==> src/rtl/serial_alu_sequencer_pkg.sv <==
// Shared definitions for the bit-serial ALU: opcode encodings, FSM state type
// and a small opcode-class helper used by both the sequencer and the 1-bit slice.
package serial_alu_sequencer_pkg;

    localparam int OP_W = 4;

    localparam logic [OP_W-1:0] OP_AND   = 4'd0;
    localparam logic [OP_W-1:0] OP_OR    = 4'd1;
    localparam logic [OP_W-1:0] OP_XOR   = 4'd2;
    localparam logic [OP_W-1:0] OP_NOTA  = 4'd3;
    localparam logic [OP_W-1:0] OP_NOTB  = 4'd4;
    localparam logic [OP_W-1:0] OP_ADD   = 4'd5;
    localparam logic [OP_W-1:0] OP_SUB   = 4'd6;
    localparam logic [OP_W-1:0] OP_PASSA = 4'd7;
    localparam logic [OP_W-1:0] OP_PASSB = 4'd8;

    typedef enum logic [1:0] {
        ST_IDLE = 2'd0,
        ST_RUN  = 2'd1,
        ST_DONE = 2'd2
    } state_t;

    // Only ADD and SUB propagate a carry between bits.
    function automatic logic is_arith(input logic [OP_W-1:0] op);
        return (op == OP_ADD) || (op == OP_SUB);
    endfunction

endpackage

==> src/rtl/serial_alu_sequencer_slice.sv <==
// Combinational 1-bit ALU slice. SUB is computed as a + ~b + cin, with the
// sequencer seeding cin=1 on the first bit.
module serial_alu_slice
    import serial_alu_sequencer_pkg::*;
(
    input  logic            a,
    input  logic            b,
    input  logic            cin,
    input  logic [OP_W-1:0] sel,
    output logic            r,
    output logic            cout
);

    logic b_eff;

    always_comb begin
        b_eff = (sel == OP_SUB) ? ~b : b;
        r     = 1'b0;
        cout  = 1'b0;
        case (sel)
            OP_AND:   r = a & b;
            OP_OR:    r = a | b;
            OP_XOR:   r = a ^ b;
            OP_NOTA:  r = ~a;
            OP_NOTB:  r = ~b;
            OP_ADD,
            OP_SUB: begin
                r    = a ^ b_eff ^ cin;
                cout = (a & b_eff) | (a & cin) | (b_eff & cin);
            end
            OP_PASSA: r = a;
            OP_PASSB: r = b;
            default: begin
                r    = 1'b0;
                cout = 1'b0;
            end
        endcase
    end

endmodule

==> src/rtl/serial_alu_sequencer.sv <==
// Bit-serial ALU sequencer: latches operands, feeds the 1-bit slice LSB-first
// once per clock, and assembles the WIDTH-bit result plus carry/zero flags.
module serial_alu_sequencer
    import serial_alu_sequencer_pkg::*;
#(
    parameter int WIDTH = 8,
    parameter int CNT_W = $clog2(WIDTH)
) (
    input  logic             clk,
    input  logic             rst,
    input  logic             start,
    input  logic [WIDTH-1:0] op_a,
    input  logic [WIDTH-1:0] op_b,
    input  logic [OP_W-1:0]  sel,
    output logic             busy,
    output logic             done,
    output logic [WIDTH-1:0] result,
    output logic             carry_out,
    output logic             zero,
    output state_t           fsm_state
);

    // Handshake: start is a request pulse taken only in a cycle where busy=0;
    // busy stays high from the following cycle through the done cycle, and
    // done is a single-cycle strobe after which result/flags hold until the
    // next accepted start.

    state_t           state;
    logic [WIDTH-1:0] a_sh;
    logic [WIDTH-1:0] b_sh;
    logic [WIDTH-1:0] res_sh;
    logic [OP_W-1:0]  op_q;
    logic             carry_q;
    logic [CNT_W-1:0] cnt;

    logic slice_r;
    logic slice_cout;

    serial_alu_slice u_slice (
        .a    (a_sh[0]),
        .b    (b_sh[0]),
        .cin  (carry_q),
        .sel  (op_q),
        .r    (slice_r),
        .cout (slice_cout)
    );

    assign fsm_state = state;

    always_ff @(posedge clk) begin
        if (rst) begin
            state     <= ST_IDLE;
            a_sh      <= '0;
            b_sh      <= '0;
            res_sh    <= '0;
            op_q      <= '0;
            carry_q   <= 1'b0;
            cnt       <= '0;
            busy      <= 1'b0;
            done      <= 1'b0;
            result    <= '0;
            carry_out <= 1'b0;
            zero      <= 1'b0;
        end else begin
            case (state)
                ST_IDLE: begin
                    done <= 1'b0;
                    // busy still high here means this is the done cycle.
                    if (!busy && start) begin
                        a_sh    <= op_a;
                        b_sh    <= op_b;
                        op_q    <= sel;
                        carry_q <= (sel == OP_SUB);
                        cnt     <= '0;
                        busy    <= 1'b1;
                        state   <= ST_RUN;
                    end else begin
                        busy <= 1'b0;
                    end
                end
                ST_RUN: begin
                    res_sh  <= {slice_r, res_sh[WIDTH-1:1]};
                    a_sh    <= a_sh >> 1;
                    b_sh    <= b_sh >> 1;
                    carry_q <= slice_cout;
                    cnt     <= cnt + CNT_W'(1);
                    if (cnt == CNT_W'(WIDTH - 1)) begin
                        state <= ST_DONE;
                    end
                end
                ST_DONE: begin
                    done      <= 1'b1;
                    result    <= res_sh;
                    carry_out <= is_arith(op_q) ? carry_q : 1'b0;
                    zero      <= (res_sh == '0);
                    state     <= ST_IDLE;
                end
                default: begin
                    state <= ST_IDLE;
                    busy  <= 1'b0;
                    done  <= 1'b0;
                end
            endcase
        end
    end

endmodule
==> config.mk <==
export PLATFORM = ihp-sg13g2
export DESIGN_NAME = serial_alu_sequencer
export DESIGN_NICKNAME = d
export VERILOG_FILES = /design/src/rtl/serial_alu_sequencer_pkg.sv /design/src/rtl/serial_alu_sequencer_slice.sv /design/src/rtl/serial_alu_sequencer.sv
export SDC_FILE = /design/constraint.sdc
export NUM_CORES = 1
export LEC_CHECK = 0
export ABC_AREA = 0
export BUFFER_PORTS_ARGS = -buffer_cell sg13g2_buf_4
export CORE_MARGIN = 18
export CORE_UTILIZATION = 55
export CTS_CLUSTER_SIZE = 6
export DETAILED_ROUTE_END_ITERATION = 6
export GPL_TIMING_DRIVEN = 0
export MAX_ROUTING_LAYER = Metal4
export PLACE_DENSITY = 0.79
export SYNTH_ARGS = -nofsm -noshare
export SYNTH_HDL_FRONTEND = slang
export SYNTH_SLANG_ARGS = --single-unit
==> constraint.sdc <==
create_clock -name clk -period 1.8 [get_ports clk]
set_input_delay 0.09 -clock clk [delete_from_list [all_inputs] [get_ports clk]]
set_output_delay 0.09 -clock clk [all_outputs]
set_load 0.02 [all_outputs]
==> results of run 1 <==
-- logic make-up after synthesis --
kind of cell	synth area share, %
AND/OR/NAND/NOR	24.17
flip-flops	52.21
AO/OA/AOI/OAI	9.244
multiplexers	7.146
buffers and inverters	5.381
XOR/XNOR	1.681
other	0.1681
-- worst min-delay path: stages --
cell	delay, ns
buf_4	0.06
nand2_1	0.03
a21oi_1	0.05
-- power by group through the flow --
| stage | Sequential [uW] | Combinational, uW | Clock [uW] |
|---|---|---|---|
| 2_1_floorplan | 1490 | 179 | 0 |
| 3_3_place_gp | 1490 | 238 | 0 |
| 3_5_place_dp | 1490 | 255 | 0 |
| 4_1_cts | 1480 | 256 | 419 |
| 5_1_grt | 1480 | 284 | 451 |
| 6_report | 1480 | 257 | 408 |
-- state kept, by name, summed over array words and instances, names as in the netlist --
name and count:
result 8, cnt 3, res_sh 8, op_q 4, busy 1, fsm_state 2
a_sh 8, carry_out 1, carry_q 1, zero 1, done 1, b_sh 8
-- layout make-up --
type | instances | share of cell area [%]
plain buffers | 14 | 3.767
clock buffers | 9 | 2.422
clock inverters | 2 | 0.2018
inverters | 3 | 0.5382
multi-input cells | 191 | 33.80
flip-flops and latches | 46 | 41.78
tie cells | 46 | 6.189
repair buffers | 49 | 11.30
-- per-stage QoR --
step	total power [uW]	utilization (%)
after floorplan	1665	-
after global placement	1730	67.08
after detailed placement	1750	68.41
after CTS	2151	70.25
after global routing	2216	70.25
final	2141	70.25
-- cell usage in the layout, fill, tap and decap left out, types with 2 or more instances in the layout --
| cell | Yosys | layout |
|---|---|---|
| nor3_2 | 2 | 2 |
| buf_1 | 6 | 20 |
| xor2_1 | 3 | 3 |
| and2_1 | 2 | 2 |
| nand2b_1 | 8 | 8 |
| nor4_1 | 3 | 3 |
| xnor2_1 | 2 | 2 |
| dfrbpq_1 | 46 | 46 |
| a22oi_1 | 5 | 5 |
| nor2_1 | 36 | 36 |
| nor2b_1 | 8 | 8 |
| or2_1 | 4 | 4 |
| a21oi_1 | 29 | 29 |
| nand2_1 | 39 | 39 |
| buf_8 | 2 | 2 |
| nand3_1 | 3 | 3 |
| mux2_1 | 17 | 17 |
| buf_4 | 4 | 48 |
| inv_1 | 2 | 4 |
| o21ai_1 | 6 | 6 |
| tiehi | 1 | 46 |
| nand4_1 | 2 | 2 |
| nor3_1 | 18 | 18 |
-- layer usage --
| metal | routed length [microns] | part of all wire [%] | up-vias |
|---|---|---|---|
| Metal1 | - | - | 1060 |
| Metal5 | 0 | 0 | - |
| Metal2 | 4027 | 52 | 838 |
| Metal4 | 143 | 1.9 | 0 |
| Metal3 | 3529 | 46 | 31 |
-- path summary, 6_finish.rpt --
kind                              startpoint         to  slack [ns]  cells past startpoint
worst max register to register  fsm_state[1]    a_sh[2]        0.36                      9
worst min-delay path                  sel[3]    op_q[3]        0.03                      3
worst min register to register     result[6]  result[6]        0.30                      2
worst max-delay path            fsm_state[1]    a_sh[2]        0.36                      9
==> summary.md, run 1 <==
| Metric | Value |
|---|---|
| Status | `finished clean` |
| Cell family with most CP delay | `buffers and inverters` |
| Detailed Route WL | `7700 microns` |
| Final Hold Fails | `0` |
| Total setup buffers inserted after CTS | `0` |
| Fraction of power spent switching nets | `between 15 and 20%` |
| GRT Metal2 Usage | `17.35%` |
| Global Route Usage Sum | `around 10%` |
| CP cell instances | `buf_8 > buf_1 > a21o_1 > buf_4 > buf_1 > buf_4 > buf_1 > nor2_1 > nor3_1` |
| Final HPWL from detailed placement | `6201 microns` |
| Sw power | `376.9 uW` |
| Share of layout cells above drive strength 1 | `16.11%` |
| Max-fanout violation count | `0` |
| PortBufs | `35` |
| Post-route ant nets | `0` |
| Buf/Inv on CP | `6` |
| Skew-Pair Late Insertion Delay | `0.23 ns` |
| Busiest grt layer | `Metal2` |
| Diodes inserted | `0` |
| Count leader, synth | `dfrbpq_1` |
| Core Region | `~7700 sq um` |
| Routed vias/inst | `5.358` |
| Largest net degree at the start of global routing | `9` |
| NumNets Final | `383` |
| Drt wl/cell | `21.39 microns` |
| CP endpoint kind | `register` |
| Flop pwr share | `69.0%` |
| Seq/Total Area, Yosys | `52.21%` |
| Die ar. | `15520 sq um` |
| Slew of the pin with the lowest slew margin | `approximately 0.22 ns` |
| Pint | `~1800 uW` |
| CTS Sinks | `46` |
| Post-synth top area share | `between 50% and 60%` |
| Worst-path clk slew | `0.05 ns` |
| Main synth FF type | `dfrbpq_1` |
| Setup WS pre-CTS | `0.3608 ns` |
| Max-cap violations | `0` |
| Post-layout minimum cycle time | `1.436 ns` |
| Grt total ovfl | `0` |
| H-tree depth | `3` |
| Req. time, crit path | `1.90 ns` |
| Drt pass-1 iters | `4` |
| FP Rows | `23` |
| Commonest cells in the netlist | `dfrbpq_1, nand2_1, nor2_1` |
| Setup tns final | `0 ns` |
| Worst Setup Start Kind | `register` |
| TritonCTS Buffers | `9` |
| Most frequent CP cell | `buf_1` |
| Hold WS | `0.03115 ns` |
| Final worst slack | `0.3641 ns` |
| Critical Path Fanout Max | `8` |
| Via count | `1929` |
| DR iter-0 viols | `97` |
| DRC Markers | `0` |
| IO Pins | `37` |
| Yosys warns | `1` |
| Layout area overhead | `24.97%` |
| CTS tree | `built` |
| Final period utilization | `79.77%` |
| Max Freq | `696.4 MHz` |
| Clk_skew | `0.006063 ns` |
| Antenna violations before repair | `0` |
| Worst Hold Class | `in -> reg` |
| Metal4 track demand over resource | `0.1214%` |
| Multi-input logic area | `between 1500 and 2000 sq um` |
| Metal3 usage | `11.80%` |
| First-pass GRT wire length | `12430 microns` |
| Final Instance Area | `5394 sq um` |
| Clock Path Buffers | `2` |
| CTS Root Cell | `buf_4` |
| Slowest CP cell | `dfrbpq_1` |
| Post-route insts no fill | `360` |
| Maximum vdd ir drop | `between 4 and 5 mV` |
| Final Setup Violations | `0` |
| Tap cells | `0` |
| Die width | `~120 microns` |
| Cell area after placement | `5253 sq um` |
| Cell Area, Synth | `approximately 4300 sq um` |
| Slew margin rel. | `91.41%` |
| Vias in the first global route | `2020` |
| Seq cells post-synth | `46` |
| CP max stage delay | `approximately 0.21 ns` |
| Post_cts resized | `0` |
| Reg area | `2253 sq um` |
| Post-CTS Hold Buffers | `0` |
| Cell variety after synth | `30` |
| GP Congestion | `roughly 0.58` |
| Max Slew Vio Count | `0` |
| CP Class | `reg -> reg` |
| Initial core utilization | `56.21%` |
| Pwr Density | `about 400 nW/um^2` |
| Chip height | `roughly 120 microns` |
| Crit path DAT | `1.53 ns` |
| RSZ-0062 raised after global routing | `false` |
| Clock power share | `a little under a fifth` |
| Layout fillers | `just under 400` |
| Post-placement cell count | `349` |
| Synth area leader | `dfrbpq_1` |
| Combinational Power Share | `12.0%` |
| Syn Inst Count | `255` |
| Pleak | `0.1703 uW` |
| Mapped Avg Cell Area | `16.93 sq um` |
| Most area-consuming cells after synthesis | `dfrbpq_1, mux2_1, nand2_1` |
No activity file was read; power rests on OpenSTA's default activity.
==> run 2: changes to the inputs <==
- CORE_UTILIZATION: 55 -> 51
- PLACE_DENSITY: 0.79 -> 0.77
- clock period: 1.8 -> 1.2 ns (I/O delays scaled with it)
==> run 2 against run 1 <==
  * Worst hold slack worse by 0.017 ns
  * Core utilization is 4.0 points lower
  * Clock power up 51%
  * Power grew 52%
  * Count of clock-buffer cells in the layout did not move
  * Via count increased by 0.67%
  * Final area is 2.2% higher
  * Largest power group unchanged
==> summary.md, run 2 (same netlist as run 1, synthesis figures left out) <==
| Metric | Value |
|---|---|
| Max-fanout violation count | `0 (unchanged)` |
| Cell area after placement | `5253 sq um (unchanged)` |
| Drt pass-1 iters | `4 (unchanged)` |
| NumNets Final | `388 (+1.3%)` |
| Antenna violations before repair | `0 (unchanged)` |
| CTS Sinks | `46 (unchanged)` |
| Layout area overhead | `27.70%` |
| Drt wl/cell | `21.53 microns (+0.68%)` |
| Clock Path Buffers | `2 (unchanged)` |
| Post-placement cell count | `349 (unchanged)` |
| CTS tree | `built` |
| Final Setup Violations | `0 (unchanged)` |
| Layout fillers | `411 (+4.6%)` |
| RSZ-0062 raised after global routing | `false` |
| Max-cap violations | `0 (unchanged)` |
| Slew margin rel. | `90.24% (-1.2 points)` |
| Grt total ovfl | `0 (unchanged)` |
| PortBufs | `35 (unchanged)` |
| Post-layout minimum cycle time | `1.156 ns (-0.2803 ns)` |
| Post-route insts no fill | `365 (+1.4%)` |
| Setup tns final | `0 ns (unchanged)` |
| Status | `finished clean` |
| GP Congestion | `0.5786 (-0.58%)` |
| H-tree depth | `3 (unchanged)` |
| Pwr Density | `588.6 nW/um^2 (+48%)` |
| Maximum vdd ir drop | `10.51 mV (+130%)` |
| Hold WS | `0.01400 ns (-0.01715 ns)` |
| R2R Setup Slk | `0.04 ns (-0.32 ns)` |
| DRC Markers | `0 (unchanged)` |
| Die ar. | `16380 sq um (+5.5%)` |
| Final Hold Fails | `0 (unchanged)` |
| CP Class | `reg -> reg` |
| Global Route Usage Sum | `9.958% (about the same)` |
| Clk_skew | `0.005261 ns (-0.0008023 ns)` |
| Initial core utilization | `51.90% (-4.3 points)` |
| Critical Path Fanout Max | `8 (unchanged)` |
| DR iter-0 viols | `86 (-11%)` |
| Worst-path clk slew | `0.05 ns (about the same)` |
| FP Rows | `24 (+4.3%)` |
| First-pass GRT wire length | `12810 microns (+3.0%)` |
| Vias in the first global route | `2091 (+3.5%)` |
| Routed vias/inst | `5.321 (-0.71%)` |
| Skew-Pair Late Insertion Delay | `0.23 ns (about the same)` |
| Via count | `1942 (+0.67%)` |
| Detailed Route WL | `7860 microns (+2.1%)` |
| Pleak | `0.2101 uW (+23%)` |
| Slew of the pin with the lowest slew margin | `0.2448 ns (+0.02931 ns)` |
| Crit path DAT | `1.27 ns (-0.26 ns)` |
| Chip height | `128 microns (+2.7%)` |
| Leading cell type in the layout, fill and taps excluded | `buf_4` |
| Post-route ant nets | `0 (unchanged)` |
| Most frequent cells in the layout | `buf_4, tiehi, dfrbpq_1` |
| CP endpoint kind | `register` |
| Die width | `128 microns (+2.7%)` |
| Max Freq | `865.3 MHz (+24%)` |
| Worst Setup Start Kind | `register` |
| Final HPWL from detailed placement | `6109 microns (-1.5%)` |
| Final period utilization | `96.30% (+17 points)` |
| Req. time, crit path | `1.31 ns (-0.59 ns)` |
| TritonCTS Buffers | `9 (unchanged)` |
| Core Region | `8317 sq um (+8.3%)` |
| Worst Hold Class | `in -> reg` |
| Largest net degree at the start of global routing | `9 (unchanged)` |
| Final Instance Area | `5512 sq um (+2.2%)` |
| Max Slew Vio Count | `0 (unchanged)` |
| Diodes inserted | `0 (unchanged)` |
| IO Pins | `37 (unchanged)` |
| Tap cells | `0 (unchanged)` |
| CTS Root Cell | `buf_4` |
| Share of layout cells above drive strength 1 | `18.90% (+2.8 points)` |
run 2: power breakdown:
part	total [uW]	internal (uW)	switching [uW]
Combinational	413	220	193
Sequential	2210	2170	47.7
Clock	618	281	337
run 2: repair_timing:
action                                  4_1_cts  5_1_grt
resized for setup                             9        7
hold endpoints to repair                      2        0
hold buffers                                  2        0
setup buffers                                 1        2
pin swaps                                     0        0
endpoints found under the setup margin       19       19
run 2: stage by stage:
step	util, %	setup slack (ns)	power, uW
2_1_floorplan	-	0.2361	2497
3_3_place_gp	61.93	0.1156	2596
3_5_place_dp	63.15	-0.2741	2622
4_1_cts	65.73	0.002878	3250
5_1_grt	66.27	0.0003731	3362
6_report	66.27	0.04435	3245
run 2: cell type report:
class	instances	area [sq um]	share of cell area, %
sequential	46	2257	40.95
timing repair buffer	54	705.8	12.80
inverter	3	29.03	0.5267
tie	46	333.8	6.057
clock buffer	9	130.6	2.370
buffer	14	203.2	3.687
clock inverter	2	10.89	0.1975
multi-input combinational	191	1842	33.41
run 2: critical path, stage by stage, from the launching register on:
cell and delay [ns]:
dfrbpq_2 0.20, buf_8 0.07, buf_4 0.10, nand2b_1 0.09
buf_8 0.09, buf_16 0.07, buf_4 0.11, mux2_1 0.17
nor2_1 0.07, nor3_1 0.04
run 2: path summary, 6_finish.rpt:
| kind | from | to | cells past startpoint |
|---|---|---|---|
| setup / recovery | fsm_state[1] | a_sh[2] | 9 |
| hold / removal | op_b[7] | b_sh[7] | 3 |
| setup reg to reg | fsm_state[1] | a_sh[2] | 9 |
| hold reg to reg | result[2] | result[2] | 2 |
run 2: layer usage:
layer   vias up  share of wire (%)  track usage (%)  wire [microns]
Metal5        -                  0                -               0
Metal4        0                1.8           0.1177             144
Metal3       22                 44            11.13            3444
Metal2      852                 54            18.24            4271
Metal1     1068                  -                -               -
==> run 3: changes to the inputs <==
- HOLD_SLACK_MARGIN: default -> 0.02
==> run 3 against run 2 <==
  * Core utilization increased by 0.20 points
  * Count of clock-buffer cells in the layout is the same
  * Sequential power about the same
  * Power hardly changed
  * Sequential cell count stayed put
  * Routed wire length decreased by 0.18%
  * Die area did not move
  * Critical endpoint unchanged
  * Non-clock buffer count grew 1
  * Combinational power about the same
  * Register-to-register slack hardly changed
==> summary.md, run 3 (same netlist as run 1, synthesis figures left out) <==
| Metric | Value |
|---|---|
| Slew of the pin with the lowest slew margin | `0.2448 ns (unchanged)` |
| Grt total ovfl | `0 (unchanged)` |
| Pleak | `0.2093 uW (-0.37%)` |
| Worst Setup Start Kind | `register` |
| Reg area | `2257 sq um (unchanged)` |
| DR iter-0 viols | `84 (-2.3%)` |
| Cell area after placement | `5253 sq um (unchanged)` |
| Layout fillers | `410 (-0.24%)` |
| PortBufs | `35 (unchanged)` |
| Max-fanout violation count | `0 (unchanged)` |
| CTS tree | `built` |
| Diodes inserted | `0 (unchanged)` |
| Max Freq | `865.3 MHz (about the same)` |
| GP Congestion | `0.5786 (unchanged)` |
| Initial core utilization | `51.90% (unchanged)` |
| Power, Total | `3247 uW (about the same)` |
| Metal4 wire length | `152 microns (+5.6%)` |
| Drt pass-1 iters | `4 (unchanged)` |
| Die ar. | `16380 sq um (unchanged)` |
| Global Route Usage Sum | `9.940% (-0.018 points)` |
| Max Slew Vio Count | `0 (unchanged)` |
| DRC Markers | `0 (unchanged)` |
| Post-route ant nets | `0 (unchanged)` |
| Crit path DAT | `1.27 ns (about the same)` |
| Final period utilization | `96.31% (about the same)` |
| Worst Hold Class | `in -> reg` |
| Chip height | `128 microns (unchanged)` |
| Final Setup Violations | `0 (unchanged)` |
| Layout area overhead | `28.08%` |
| FP Rows | `24 (unchanged)` |
| Tap cells | `0 (unchanged)` |
| Most frequent cells in the layout | `buf_4, tiehi, dfrbpq_1` |
| Buf/Inv on CP | `5 (unchanged)` |
| Hold WS | `0.04310 ns (+0.02910 ns)` |
| Cell family with most CP delay | `buffers and inverters` |
| Critical Path Fanout Max | `8 (unchanged)` |
| Largest net degree at the start of global routing | `9 (unchanged)` |
| Setup tns final | `0 ns (unchanged)` |
| CP cell instances | `buf_8 > buf_4 > nand2b_1 > buf_8 > buf_16 > buf_4 > mux2_1 > nor2_1 > nor3_1` |
| First-pass GRT wire length | `12790 microns (-0.11%)` |
| CP endpoint kind | `register` |
| RSZ-0062 raised after global routing | `false` |
| Final HPWL from detailed placement | `6109 microns (unchanged)` |
| TritonCTS Buffers | `9 (unchanged)` |
| Util after Layout | `66.47% (+0.20 points)` |
| NumNets Final | `389 (+0.26%)` |
| Final Hold Fails | `0 (unchanged)` |
| CTS Root Cell | `buf_4` |
| Max-cap violations | `0 (unchanged)` |
| Post-layout minimum cycle time | `1.156 ns (+0.00008040 ns)` |
| Req. time, crit path | `1.31 ns (about the same)` |
| CP max stage delay | `0.20 ns (about the same)` |
| CTS Sinks | `46 (unchanged)` |
| Die width | `128 microns (unchanged)` |
| Multi-input logic area | `1842 sq um (unchanged)` |
| Share of layout cells above drive strength 1 | `18.85% (-0.052 points)` |
| Slew margin rel. | `90.24% (unchanged)` |
| Vias in the first global route | `2101 (+0.48%)` |
| Status | `finished clean` |
| Clock Path Buffers | `2 (unchanged)` |
| CP Class | `reg -> reg` |
| Worst-path clk slew | `0.05 ns (about the same)` |
| Pwr Density | `587.2 nW/um^2 (-0.24%)` |
| Detailed Route WL | `7846 microns (-0.18%)` |
| Drt wl/cell | `21.44 microns (-0.45%)` |
| H-tree depth | `3 (unchanged)` |
| Leading cell type in the layout, fill and taps excluded | `buf_4` |
| Slowest CP cell | `dfrbpq_2` |
| IO Pins | `37 (unchanged)` |
| Final Instance Area | `5528 sq um (+0.30%)` |
| Antenna violations before repair | `0 (unchanged)` |
| Core Region | `8317 sq um (unchanged)` |
| WL Metal3 | `3434 microns (-0.29%)` |
| Clk_skew | `0.005262 ns (+0.000001250 ns)` |
| DRT Metal2 WL | `4259 microns (-0.28%)` |
| Via count | `1940 (-0.10%)` |
| Maximum vdd ir drop | `10.51 mV (unchanged)` |
| Skew-Pair Late Insertion Delay | `0.23 ns (about the same)` |
| Routed vias/inst | `5.301 (-0.38%)` |
[run 3: cell count changes in the layout (fill, tap and decap cells not counted), sizes merged]
cell,delta
dlygate4sd3,+1
[run 3: worst register-to-register path, stage delays in order, from the launching register on]
cell and delay (ns):
dfrbpq_2 0.20, buf_8 0.07, buf_4 0.10, nand2b_1 0.09, buf_8 0.09, buf_16 0.07
buf_4 0.11, mux2_1 0.17, nor2_1 0.07, nor3_1 0.04
[run 3: area by class of cell]
| class | count | share of cell area [%] |
|---|---|---|
| buffer | 14 | 3.676 |
| multi-input combinational | 191 | 33.31 |
| timing repair buffer | 55 | 13.06 |
| clock inverter | 2 | 0.1969 |
| clock buffer | 9 | 2.363 |
| tie | 46 | 6.039 |
| sequential | 46 | 40.83 |
| inverter | 3 | 0.5251 |
[run 3: power by group]
group / internal (uW) / total (uW) / switching (uW)
Sequential: 2170 / 2210 / 47.7
Combinational: 222 / 415 / 193
Clock: 281 / 618 / 337
[run 3: path summary, 6_finish.rpt]
| check | endpoint | from | slack, ns | cells after the start |
|---|---|---|---|---|
| max | a_sh[2] | fsm_state[1] | 0.04 | 9 |
| min | a_sh[7] | op_a[7] | 0.04 | 3 |
| max reg2reg | a_sh[2] | fsm_state[1] | 0.04 | 9 |
| min reg2reg | result[2] | result[2] | 0.30 | 2 |
[run 3: repair_timing]
action                                  4_1_cts  5_1_grt
endpoints found under the setup margin       19       19
setup buffers                                 1        2
hold buffers                                  3        0
hold endpoints to repair                      3        0
pin swaps                                     0        0
resized for setup                             9        7
[run 3: layer usage]
layer | vias up | part of all wire [%] | track usage (%)
Metal5 | - | 0 | -
Metal3 | 22 | 44 | 11.13
Metal1 | 1070 | - | -
Metal2 | 848 | 54 | 18.18
Metal4 | 0 | 1.9 | 0.1177
[run 3: through the flow]
| step | cells | setup slack, ns |
|---|---|---|
| 2_1_floorplan | 300 | 0.2361 |
| 3_3_place_gp | 335 | 0.1156 |
| 3_5_place_dp | 349 | -0.2741 |
| 4_1_cts | 364 | 0.002878 |
| 5_1_grt | 366 | 0.0003731 |
| 6_report | 366 | 0.04427 |
